<file path="src/rtl/pipe_hazard_ctrl.sv">
// Pipeline hold/flush controller: wait/flush codes per pipeline register, PC redirect bus,
// irq-entry handshake, debug halt drain/halted FSM and stall watchdog. Hold/jump outputs are combinational.
module pipe_hazard_ctrl #(
  parameter int STAGES  = 4,
  parameter int EX_IDX  = 2,
  parameter int ADDR_W  = 32,
  parameter int CAUSE_W = 3,
  parameter int CNT_W   = 8,
  parameter int TIMEOUT = 200
) (
  input  logic                  clk,
  input  logic                  rst,
  input  logic                  mem_wb_wr_wait_req_i,
  input  logic                  ex_multi_clock_wait_req_i,
  input  logic [CAUSE_W-1:0]    ex_jump_cause_i,
  input  logic [ADDR_W-1:0]     ex_jump_from_addr_i,
  input  logic [ADDR_W-1:0]     ex_jump_to_addr_i,
  input  logic                  clint_irq_req_i,
  input  logic [ADDR_W-1:0]     clint_irq_epc_i,
  input  logic [ADDR_W-1:0]     clint_irq_vector_i,
  output logic                  clint_irq_ack_o,
  input  logic                  jtag_halt_req_i,
  output logic                  jtag_halt_ack_o,
  output logic [2*STAGES-1:0]   hold_ctrl_o,
  output logic [CAUSE_W-1:0]    jump_cause_o,
  output logic [ADDR_W-1:0]     jump_from_addr_o,
  output logic [ADDR_W-1:0]     jump_to_addr_o,
  output logic                  stall_timeout_o
);

  localparam int DW = (STAGES > 2) ? $clog2(STAGES) : 1;

  localparam logic [1:0] H_NO    = 2'b00;
  localparam logic [1:0] H_WAIT  = 2'b01;
  localparam logic [1:0] H_FLUSH = 2'b10;

  typedef enum logic [1:0] {RUN, IRQ_ACK, HALT_DRAIN, HALTED} state_t;
  typedef enum logic [2:0] {P_NONE, P_MEMW, P_MULW, P_JMP, P_IRQ, P_DRN, P_HLT} pat_t;

  state_t            state;
  pat_t              pat;
  logic [DW-1:0]     drain;
  logic [DW-1:0]     drain_inc;
  logic [CNT_W-1:0]  wd;
  logic              jump_ok;
  logic              irq_ack;
  logic              halt_ack;

  // Only causes 1..3 are real EX redirects; anything else is ignored.
  assign jump_ok   = (ex_jump_cause_i >= CAUSE_W'(1)) && (ex_jump_cause_i <= CAUSE_W'(3));
  assign drain_inc = drain + DW'(1);

  always_comb begin
    pat = P_NONE;
    if (state == HALTED)                      pat = P_HLT;
    else if (mem_wb_wr_wait_req_i)            pat = P_MEMW;
    else if (ex_multi_clock_wait_req_i)       pat = P_MULW;
    else if (jump_ok)                         pat = P_JMP;
    else if (state == RUN && clint_irq_req_i) pat = P_IRQ;
    else if (state == RUN && jtag_halt_req_i) pat = P_DRN;
    else if (state == HALT_DRAIN)             pat = P_DRN;
  end

  always_comb begin
    hold_ctrl_o = '0;
    for (int k = 0; k < STAGES; k++) begin
      case (pat)
        P_MEMW, P_HLT: hold_ctrl_o[2*k +: 2] = H_WAIT;
        P_MULW: begin
          if (k <= EX_IDX)          hold_ctrl_o[2*k +: 2] = H_WAIT;
          else if (k == EX_IDX + 1) hold_ctrl_o[2*k +: 2] = H_FLUSH;
          else                      hold_ctrl_o[2*k +: 2] = H_NO;
        end
        P_JMP, P_IRQ: begin
          if (k == 0)            hold_ctrl_o[2*k +: 2] = H_WAIT;
          else if (k <= EX_IDX)  hold_ctrl_o[2*k +: 2] = H_FLUSH;
          else                   hold_ctrl_o[2*k +: 2] = H_NO;
        end
        P_DRN: begin
          if (k == 0)       hold_ctrl_o[2*k +: 2] = H_WAIT;
          else if (k == 1)  hold_ctrl_o[2*k +: 2] = H_FLUSH;
          else              hold_ctrl_o[2*k +: 2] = H_NO;
        end
        default: hold_ctrl_o[2*k +: 2] = H_NO;
      endcase
    end
  end

  always_comb begin
    jump_cause_o     = '0;
    jump_from_addr_o = '0;
    jump_to_addr_o   = '0;
    if (pat == P_JMP) begin
      jump_cause_o     = ex_jump_cause_i;
      jump_from_addr_o = ex_jump_from_addr_i;
      jump_to_addr_o   = ex_jump_to_addr_i;
    end else if (pat == P_IRQ) begin
      jump_cause_o     = CAUSE_W'(4);
      jump_from_addr_o = clint_irq_epc_i;
      jump_to_addr_o   = clint_irq_vector_i;
    end
  end

  always_ff @(posedge clk) begin
    if (rst) begin
      state    <= RUN;
      drain    <= '0;
      wd       <= '0;
      irq_ack  <= 1'b0;
      halt_ack <= 1'b0;
    end else begin
      // Consecutive memory/multi-cycle stall length, saturating.
      if (pat == P_MEMW || pat == P_MULW) begin
        if (wd != '1) wd <= wd + CNT_W'(1);
      end else begin
        wd <= '0;
      end
      irq_ack <= 1'b0;
      case (state)
        RUN: begin
          if (pat == P_IRQ) begin
            state   <= IRQ_ACK;
            irq_ack <= 1'b1;
          end else if (pat == P_DRN) begin
            state <= HALT_DRAIN;
            drain <= DW'(1);
          end
        end
        IRQ_ACK: state <= RUN;
        HALT_DRAIN: begin
          if (!jtag_halt_req_i) begin
            state <= RUN;
          end else if (pat == P_DRN) begin
            drain <= drain_inc;
            if (drain_inc == DW'(STAGES - 1)) begin
              state    <= HALTED;
              halt_ack <= 1'b1;
            end
          end
        end
        HALTED: begin
          if (!jtag_halt_req_i) begin
            state    <= RUN;
            halt_ack <= 1'b0;
          end
        end
        default: state <= RUN;
      endcase
    end
  end

  assign clint_irq_ack_o = irq_ack;
  assign jtag_halt_ack_o = halt_ack;
  assign stall_timeout_o = (wd >= CNT_W'(TIMEOUT));

endmodule

</file>
<file path="config.mk">
export PLATFORM = asap7
export DESIGN_NAME = pipe_hazard_ctrl
export DESIGN_NICKNAME = d
export VERILOG_FILES = /design/src/rtl/pipe_hazard_ctrl.sv
export SDC_FILE = /design/constraint.sdc
export NUM_CORES = 1
export LEC_CHECK = 0
export ABC_AREA = 1
export CAP_MARGIN = 20
export CELL_PAD_IN_SITES_DETAIL_PLACEMENT = 0
export CELL_PAD_IN_SITES_GLOBAL_PLACEMENT = 2
export CORE_UTILIZATION = 30
export CORNER = BC
export CTS_BUF_LIST = BUFx8_ASAP7_75t_R BUFx16f_ASAP7_75t_R
export DETAILED_ROUTE_END_ITERATION = 7
export DONT_BUFFER_PORTS = 1
export PLACE_DENSITY_LB_ADDON = 0.1
export SLEW_MARGIN = 20
export SYNTH_ARGS = -nofsm -noshare
export SYNTH_HDL_FRONTEND = slang
export SYNTH_SLANG_ARGS = --single-unit
</file>
<file path="constraint.sdc">
# times in ps, capacitances in fF
create_clock -name clk -period 238 [get_ports clk]
set_input_delay 35.7 -clock clk [delete_from_list [all_inputs] [get_ports clk]]
set_output_delay 35.7 -clock clk [all_outputs]
set_load 0.5 [all_outputs]
</file>
==> key figures, run 1 <==
Run status
  – Status: finished, final reports clean

Logic synthesis
  – Top-count cell post-synth: AO32x1
  – Syn nets: 347
  – Avg Inst Size Synth: 0.113 um2
  – Syn Inst Count: 210
  – Synth Cell Area: 23.8 um2
  – Post-synthesis sequential area ratio: 17.1%
  – Post-synth cell types: 29
  – Post-synth top flop: DFFHQNx1
  – Seq cells post-synth: 14
  – Synth top area share: 31.4%
  – Yosys warning count: 1
  – Area leader, netlist: AO32x1
  – Largest cells by area after synthesis: AO32x1 31%, DFFHQNx1 17%, BUFx2 5.2%
  – Commonest cells post-synth: 64 x AO32x1, 19 x INVx1, 17 x BUFx2, 14 x DFFHQNx1, 10 x NOR2x1
  – Ys async rst share: 0%

Drt
  – Via/cell ratio: 8.91
  – DR DRC count: 0
  – Initial DRC Count: 41
  – Via count: 2477
  – Final WL: 882 um
  – Antenna-violating nets left: 0
  – 1st-pass router iterations: 4
  – Routed len/inst: 3.17 um

Power
  – Leak: 16.9 nW
  – PD cells: 18700 mW/mm2
  – Clock Power Share: 17.0%
  – Peak VDD IR: 4.04 mV
  – Sequential share of power: 23.9%
  – NetSw: 0.000202 W
  – Net Sw Frac: 39.7%
  – Combinational share of power: 59.2%
  – Internal power: 0.000307 W

Clock tree
  – Clock root buffer master: BUFx8
  – CTS Sinks: 14
  – CTS H-tree lvls: 1
  – Num CTS Buffers: 3
  – Worst skew pair latency: 33 ps
  – CTS clk-pin slew, worst paths: 9 ps
  – CTS tree: done
  – CTS Buffer Depth: 2

Die
  – DIE WIDTH: 10.9 um
  – Core ar.: 76.5 um2
  – Die area: 119 um2
  – Num rows: 32
  – Ports: 215
  – Die Span Y: 10.9 um
  – Initial core utilization: 31.1%

Cells and area
  – Nets: 353
  – ANT cells: 0
  – Filler cells: 384
  – Area Growth Syn to Fin: 14.1%
  – Post-layout util: 35.5%
  – Fraction of layout cells with a size suffix above 1: 33.2%
  – Final Cell Area: 27.2 um2
  – Layout Cells excl Fill: 278

GRT
  – GRT Total Usage: 8.22%
  – Pin count of the biggest net entering global routing: 41
  – First-pass GRT wire length: 1.25 mm
  – GR Util M3: 13.6%
  – Busiest grt layer: M2
  – GRT Residual Overflow: 0
  – GR Util M2: 15.6%
  – Vias in the first global route: 2154
  – M4 Resource Use GR: 4.85%

Critical path
  – Worst setup EP type: primary output
  – Crit-path max FO: 7
  – Critical Path RT: 202 ps
  – Critical path class: reg2out
  – Crit path DAT: 201 ps
  – Startpoint Class: flip-flop

Timing
  – RSZ-0062 raised after global routing: true
  – Slew @ Worst Pin: 50.3 ps
  – Final Cycle Share: 99.7%
  – Worst-case clock skew: 1.05 ps
  – Final worst slack: 0.822 ps
  – Number of setup violations in the final report: 0
  – Slew HR: 84.3%
  – Count of final hold-check violations: 0
  – Final worst path period need: 237 ps
  – FMAX: 4220 MHz
  – Fin. max-slew vios: 0

Placed design
  – Port Buffer Count: 0
  – Cell count after placement: 258
  – Routability cong.: 0.583
  – Area after DPL: 24.5 um2
  – Dpl hpwl: 716 um
  – Post-placement setup slack: 20.9 ps

Worst hold path
  – Worst hold-check path type: in2reg

Flow run
  – MaxCap Viol Count: 0
==> kinds of logic after synthesis <==
| kind of cell | share of synthesized area, % |
|---|---|
| buf+inv | 13.5 |
| other cells | 0.184 |
| simple gates | 21.1 |
| xor+xnor | 2.69 |
| compound gates | 45.4 |
| flops | 17.1 |
==> critical path, cell delays in order, from the launching register on <==
cell	delay, ps
DFFHQNx2	52
NAND2x2	17
NOR2x2	12
INVx2	9
NAND2x2	7
AOI21x1	15
BUFx6f	19
BUFx6f	15
AND3x2	20
==> sequential cells by signal, summed over array words and instances, names as in the netlist <==
register         count
clint_irq_ack_o      1
drain                2
jtag_halt_ack_o      1
state                2
wd                   8
==> power groups by stage <==
stage	Sequential [W]	Clock (W)	Combinational, W
floorplan	0.000122	0	0.000229
global placement	0.000123	0	0.000231
detailed placement	0.000123	0	0.000233
CTS	0.000122	0.0000872	0.000276
global route	0.000123	0.0000900	0.000313
finish	0.000121	0.0000864	0.000301
==> path summary, 6_finish.rpt <==
kind / from / to / slack (ps) / cells after the start
max: state[1] / jump_cause_o[0] / 0.8 / 8
min: rst / drain[0] / 7 / 2
max reg2reg: state[1] / state[0] / 36 / 10
min reg2reg: drain[0] / drain[0] / 37 / 1
==> stage by stage <==
stage / power [W] / hold slack [ps] / setup TNS [ps]
floorplan: 0.000351 / 35.1 / 0
global placement: 0.000354 / 31.4 / 0
detailed placement: 0.000357 / 31.6 / 0
CTS: 0.000485 / 6.71 / 0
global route: 0.000526 / 6.76 / -229
finish: 0.000509 / 7.08 / 0
==> layer usage <==
metal	routed length [um]	part of all wire [%]
M3	348	39
M4	138	16
M5	137	16
M6	0	0
M7	0	0
M2	257	29
==> layout by cell type (no fill, tap or decap), drive strengths merged <==
cell type,netlist,routed
AO32,64,64
BUF,24,28
INV,25,25
NOR2,16,16
DFFHQN,14,14
AND2,10,10
NAND2,10,10
AO21,8,8
AND3,8,8
OAI21,7,7
AOI21,6,6
AOI211,4,4
OA21,3,3
XNOR2,3,3
OR3,2,2
AND4,1,1
OR2,1,1
OA211,1,1
OR4,1,1
XOR2,1,1
TIELO,1,1
==> layout make-up <==
class	instances	area [um2]	area share [%]
timing repair buffer	25	2.84	10.5
tie	1	0.0437	0.161
clock buffer	3	0.525	1.93
inverter	25	1.20	4.40
tap	64	1.87	6.87
multi-input combinational	146	16.6	61.0
sequential	14	4.11	15.1
==> repair_timing <==
item                                    in CTS  in global routing
hold buffers                                 1                  0
hold endpoints to repair                     5                  0
cloned                                       3                  4
endpoints found under the setup margin      70                 67
setup buffers                                9                  2
gates resized for setup                     10                 15
pin swaps                                    4                 22
Power figures use the tool's default switching activity.
==> run 2, diff against run 1 <==
SETUP_SLACK_MARGIN = 40.0   (was not set)
==> run 2 against run 1 <==
Net effect:
- the run now ends with setup timing unresolved
- sequential share of layout area decreased by 0.82 points
- clock skew up 0.33 ps
- total power increased by 11%
- non-clock buffer count is 8 higher
- cell count increased by 3.2%
- utilization increased by 2.0 points
- combinational power increased by 13%
- global-route usage increased by 0.17 points
- final area rose by 5.7%
- first-iteration DRC count grew 83%
- clock-buffer cell count increased by 1
- worst hold slack better by 0.12 ps
==> key figures, run 2 (synthesis results as in run 1) <==
Run status
  – Status: complete, but fails checks (was finished, final reports clean)
  – Failing checks: setup timing

Cells and area
  – Area Growth Syn to Fin: 20.6% (was 14.1%)
  – Fraction of layout cells with a size suffix above 1: 36.3% (was 33.2%)
  – Nets: 361 (was 353)
  – ANT cells: 0 (unchanged)
  – Post-layout util: 37.5% (was 35.5%)
  – Most flops, register: wd (unchanged)
  – Max reg flops: 8 (unchanged)
  – Regs by FF count: wd: 8 flops, drain: 2 flops, state: 2 flops (unchanged)
  – Most frequent cells in the layout: 64 x AO32x1, 18 x INVx1, 17 x BUFx3 (was 64 x AO32x1, 18 x INVx1, 13 x BUFx3)
  – Layout Cells excl Fill: 287 (was 278)
  – Filler cells: 377 (was 384)
  – Most common cell after layout, fill and taps aside: AO32x1 (unchanged)

Clock tree
  – CTS Sinks: 14 (unchanged)
  – CTS tree: done (unchanged)
  – Num CTS Buffers: 3 (unchanged)
  – CTS clk-pin slew, worst paths: 9 ps (about the same)
  – Clock root buffer master: BUFx8 (unchanged)
  – Worst skew pair latency: 33 ps (about the same)
  – CTS H-tree lvls: 1 (unchanged)
  – CTS Buffer Depth: 2 (unchanged)

Power
  – Peak VDD IR: 3.57 mV (was 4.04 mV)
  – Total Power: 0.000566 W (was 0.000509 W)
  – Leak: 18.9 nW (was 16.9 nW)
  – PD cells: 19700 mW/mm2 (was 18700 mW/mm2)

GRT
  – Pin count of the biggest net entering global routing: 41 (unchanged)
  – GRT Total Usage: 8.39% (was 8.22%)
  – Vias in the first global route: 2189 (was 2154)
  – GRT Residual Overflow: 0 (unchanged)
  – First-pass GRT wire length: 1.27 mm (was 1.25 mm)

Placed design
  – Port Buffer Count: 0 (unchanged)
  – Post-placement setup slack: 26.9 ps (was 20.9 ps)
  – Routability cong.: 0.611 (was 0.583)
  – Cell count after placement: 255 (was 258)
  – Dpl hpwl: 729 um (was 716 um)

Drt
  – Via/cell ratio: 8.34 (was 8.91)
  – Initial DRC Count: 75 (was 41)
  – Final WL: 919 um (was 882 um)
  – Wire length on M2: 265 um (was 257 um)
  – DR DRC count: 0 (unchanged)
  – Routed len/inst: 3.20 um (was 3.17 um)
  – 1st-pass router iterations: 4 (unchanged)
  – Wire length on M3: 354 um (was 348 um)
  – Via count: 2395 (was 2477)
  – Antenna-violating nets left: 0 (unchanged)
  – WL M4: 159 um (was 138 um)

Die
  – Ports: 215 (unchanged)
  – Die area: 119 um2 (unchanged)
  – Die Span Y: 10.9 um (unchanged)
  – Core ar.: 76.5 um2 (unchanged)
  – Initial core utilization: 31.1% (unchanged)
  – DIE WIDTH: 10.9 um (unchanged)
  – Num rows: 32 (unchanged)

Timing
  – Fin. max-slew vios: 0 (unchanged)
  – FMAX: 4170 MHz (was 4220 MHz)
  – Slew @ Worst Pin: 43.4 ps (was 50.3 ps)
  – Final worst slack: -1.68 ps (was 0.822 ps)
  – Worst-case clock skew: 1.38 ps (was 1.05 ps)
  – Final worst path period need: 240 ps (was 237 ps)
  – RSZ-0062 raised after global routing: true (unchanged)
  – Count of final hold-check violations: 0 (unchanged)
  – Number of setup violations in the final report: 14 (was 0)
  – Slew HR: 86.4% (was 84.3%)
  – Smallest hold slack: 7.19 ps (was 7.08 ps)
  – Final Cycle Share: 101% (was 99.7%)

Critical path
  – Critical path class: reg2out (unchanged)
  – Startpoint Class: flip-flop (unchanged)
  – Critical Path RT: 202 ps (about the same)
  – Crit-path max FO: 40 (was 7)
  – Crit path DAT: 204 ps (was 201 ps)
  – Crit path cell chain: BUFx3 > OA21x2 > NAND2x2 > AOI21x1 > BUFx10 > AO32x1 (was NAND2x2 > NOR2x2 > INVx2 > NAND2x2 > AOI21x1 > BUFx6f > BUFx6f > AND3x2)
  – Crit-path max cell delay: 47 ps (was 52 ps)
  – Worst setup EP type: primary output (unchanged)
  – Slowest cell on crit path: DFFHQNx2 (unchanged)

Worst hold path
  – Worst hold-check path type: in2reg (unchanged)

Flow run
  – MaxCap Viol Count: 0 (unchanged)
## run 2: cell count changes in the layout (fill, tap and decap cells not counted), sizes merged
cell	before	now
BUF	28	37
## run 2: power by group
group	internal [W]	leakage, nW	switching [W]	total, W
logic	0.000170	15.9	0.000170	0.000340
registers	0.000106	2.38	0.0000120	0.000118
clock network	0.0000757	0.609	0.0000320	0.000108
total	0.000352	18.9	0.000214	0.000566
## run 2: metrics by stage
| stage | setup TNS [ps] | instance area [um2] |
|---|---|---|
| 5_1_grt | -62.0 | 28.7 |
| 4_1_cts | 0 | 27.1 |
| 6_report | -12.6 | 28.7 |
| 2_1_floorplan | 0 | 23.9 |
| 3_5_place_dp | 0 | 24.3 |
| 3_3_place_gp | 0 | 24.3 |
## run 2: critical path, delay by kind of cell, from the launching register on
kind            cells  cell delay, ps
buf+inv             2              42
compound gates      3              60
simple gates        1              11
flops               1              47
## run 2: final timing paths
path,start,to,slack [ps],depth (start not counted)
setup / recovery,state[0],jump_from_addr_o[13],-2,6
hold / removal,rst,drain[0],7,2
setup reg to reg,state[0],drain[0],15,12
hold reg to reg,drain[0],drain[0],37,1
## run 2: layout make-up
cell class / count / area, um2 / share of cell area (%)
sequential: 14 / 4.11 / 14.3
tap: 64 / 1.87 / 6.50
inverter: 25 / 1.20 / 4.16
tie: 1 / 0.0437 / 0.152
multi-input combinational: 146 / 16.7 / 58.1
timing repair buffer: 33 / 4.11 / 14.3
clock buffer: 4 / 0.700 / 2.44
## run 2: routing by layer
metal	vias to the layer above	GRT usage, %	share of wire, %
M6	0	0	0
M1	844	-	-
M5	0	7.64	15
M2	1144	14.8	29
M7	-	0	0
M3	279	13.4	39
M4	128	6.42	17
## run 2: what timing repair did
| action | CTS | global route |
|---|---|---|
| pin swaps | 22 | 14 |
| setup endpoints to repair | 77 | 83 |
| setup buffers | 11 | 9 |
| gates cloned | 3 | 4 |
| hold buffers | 1 | 0 |
| hold endpoints to repair | 5 | 0 |
| gates resized for setup | 20 | 12 |
==> run 3, diff against run 2 <==
CORE_UTILIZATION = 33   (was 30)
clock period = 295 ps   (was 238 ps; I/O delays follow)
==> run 3 against run 2 <==
Net effect:
- the flow now finishes without violations
- sequential cell count did not move
- worst hold slack lost 2.6 ps
- global-route usage is 0.063 points lower
- worst setup slack improved by 42 ps
- register-to-register slack improved by 72 ps
- final area is 9.0% lower
- critical path depth is 2 higher
- critical path type unchanged
- critical endpoint is now jump_to_addr_o[7]
- highest routed layer is now M6
==> key figures, run 3 (synthesis results as in run 1) <==
Drt
  – Wire length on M2: 235 um (was 265 um)
  – Via/cell ratio: 8.87 (was 8.34)
  – WL M4: 146 um (was 159 um)
  – Routed len/inst: 3.21 um (was 3.20 um)
  – Initial DRC Count: 69 (was 75)
  – 1st-pass router iterations: 4 (unchanged)
  – Final WL: 853 um (was 919 um)
  – Antenna-violating nets left: 0 (unchanged)
  – DR DRC count: 0 (unchanged)
  – Wire length on M3: 344 um (was 354 um)
  – Via count: 2359 (was 2395)

Cells and area
  – Regs by FF count: wd: 8 flops, drain: 2 flops, state: 2 flops (unchanged)
  – ANT cells: 0 (unchanged)
  – Most frequent cells in the layout: 64 x AO32x1, 19 x INVx1, 12 x DFFHQNx1 (was 64 x AO32x1, 18 x INVx1, 17 x BUFx3)
  – Max reg flops: 8 (unchanged)
  – Final Cell Area: 26.1 um2 (was 28.7 um2)
  – Most common cell after layout, fill and taps aside: AO32x1 (unchanged)
  – Fraction of layout cells with a size suffix above 1: 29.9% (was 36.3%)
  – Register area: 4.11 um2 (unchanged)
  – Area Growth Syn to Fin: 9.80% (was 20.6%)
  – Multi-input gate area: 16.8 um2 (was 16.7 um2)
  – Post-layout util: 37.1% (was 37.5%)
  – Nets: 342 (was 361)
  – Filler cells: 347 (was 377)
  – Most flops, register: wd (unchanged)

Die
  – Die area: 110 um2 (was 119 um2)
  – Ports: 215 (unchanged)
  – Num rows: 31 (was 32)
  – Core ar.: 70.5 um2 (was 76.5 um2)
  – DIE WIDTH: 10.5 um (was 10.9 um)
  – Initial core utilization: 33.8% (was 31.1%)
  – Die Span Y: 10.5 um (was 10.9 um)

GRT
  – Pin count of the biggest net entering global routing: 46 (was 41)
  – GRT Total Usage: 8.33% (was 8.39%)
  – GRT Residual Overflow: 0 (unchanged)
  – Vias in the first global route: 2222 (was 2189)
  – First-pass GRT wire length: 1.18 mm (was 1.27 mm)

Placed design
  – Port Buffer Count: 0 (unchanged)
  – Dpl hpwl: 680 um (was 729 um)
  – Routability cong.: 0.577 (was 0.611)
  – Area after DPL: 24.0 um2 (was 24.3 um2)

Timing
  – RSZ-0062 raised after global routing: true (unchanged)
  – Final Cycle Share: 86.2%
  – Setup tns final: 0 ps (was -12.6 ps)
  – Count of final hold-check violations: 0 (unchanged)
  – FMAX: 3930 MHz
  – Number of setup violations in the final report: 0 (was 14)
  – Final worst path period need: 254 ps
  – Worst-case clock skew: 1.34 ps (was 1.38 ps)
  – Fin. max-slew vios: 0 (unchanged)
  – Slew @ Worst Pin: 77.7 ps (was 43.4 ps)
  – Slew HR: 75.7% (was 86.4%)

Clock tree
  – Post-CTS Hold Fix Bufs: 0 (was 1)
  – CTS Sinks: 14 (unchanged)
  – CTS Buffer Depth: 2 (unchanged)
  – Clock root buffer master: BUFx8 (unchanged)
  – Worst skew pair latency: 33 ps (about the same)
  – CTS tree: done (unchanged)
  – CTS H-tree lvls: 1 (unchanged)
  – CTS clk-pin slew, worst paths: 11 ps (was 9 ps)
  – Num CTS Buffers: 3 (unchanged)

Critical path
  – Critical Path RT: 251 ps (was 202 ps)
  – Worst setup EP type: primary output (unchanged)
  – Crit path DAT: 210 ps (was 204 ps)
  – Startpoint Class: flip-flop (unchanged)
  – Crit-path max FO: 9 (was 40)
  – Critical path class: reg2out (unchanged)

Power
  – Leak: 15.9 nW (was 18.9 nW)
  – PD cells: 15500 mW/mm2 (was 19700 mW/mm2)
  – Peak VDD IR: 3.13 mV (was 3.57 mV)
  – Total Power: 0.000406 W (was 0.000566 W)

Worst hold path
  – Worst hold-check path type: in2reg (unchanged)

Run status
  – Status: finished, final reports clean (was complete, but fails checks)

Flow run
  – MaxCap Viol Count: 0 (unchanged)
-- run 3: repair_timing --
item | 4_1_cts | 5_1_grt
resized for setup | 10 | 6
cloned | 2 | 2
pin swaps | 1 | 6
setup buffers | 3 | 4
setup endpoints to repair | 70 | 66
-- run 3: final cells by class --
class / count / share of cell area (%)
repair buffers: 13 / 5.91
multi-input cells: 147 / 64.1
well taps: 62 / 6.92
flip-flops and latches: 14 / 15.7
inverters: 25 / 4.52
clock buffers: 4 / 2.68
tie cells: 1 / 0.167
-- run 3: metal layers --
metal,track usage (%),share of wire (%),vias up
M1,-,-,809
M2,14.6,28,1113
M3,14.9,40,293
M4,5.77,17,142
M5,6.12,15,2
M6,0.117,0.12,0
M7,0,0,-
-- run 3: worst max-delay path, stage by stage (launching register included) --
cell	delay, ps
DFFHQNx2	55
NAND2x2	19
NOR2x2	14
INVx2	9
NAND2x2	7
AOI21x1	18
BUFx3	20
BUFx6f	15
AO32x1	18
-- run 3: path summary, 6_finish.rpt --
| path | slack, ps | cells after the start | startpoint | to |
|---|---|---|---|---|
| worst max register to register | 86 | 10 | state[1] | state[0] |
| worst max-delay path | 41 | 8 | state[1] | jump_to_addr_o[7] |
| worst min-delay path | 5 | 1 | rst | wd[2] |
| worst min register to register | 36 | 1 | drain[0] | drain[0] |
-- run 3: through the flow --
stage	hold WS (ps)	instances	worst slack [ps]
after global placement	36.4	251	58.6
after floorplan	35.1	210	71.4
after global routing	3.56	266	34.9
after CTS	4.82	260	40.3
final	4.61	266	40.7
after detailed placement	36.2	251	56.4
-- run 3: power breakdown --
group	switching [W]	internal, W	total [W]
logic	0.000121	0.0000977	0.000218
registers	0.0000137	0.0000857	0.0000994
clock network	0.0000271	0.0000611	0.0000882
total	0.000161	0.000244	0.000406
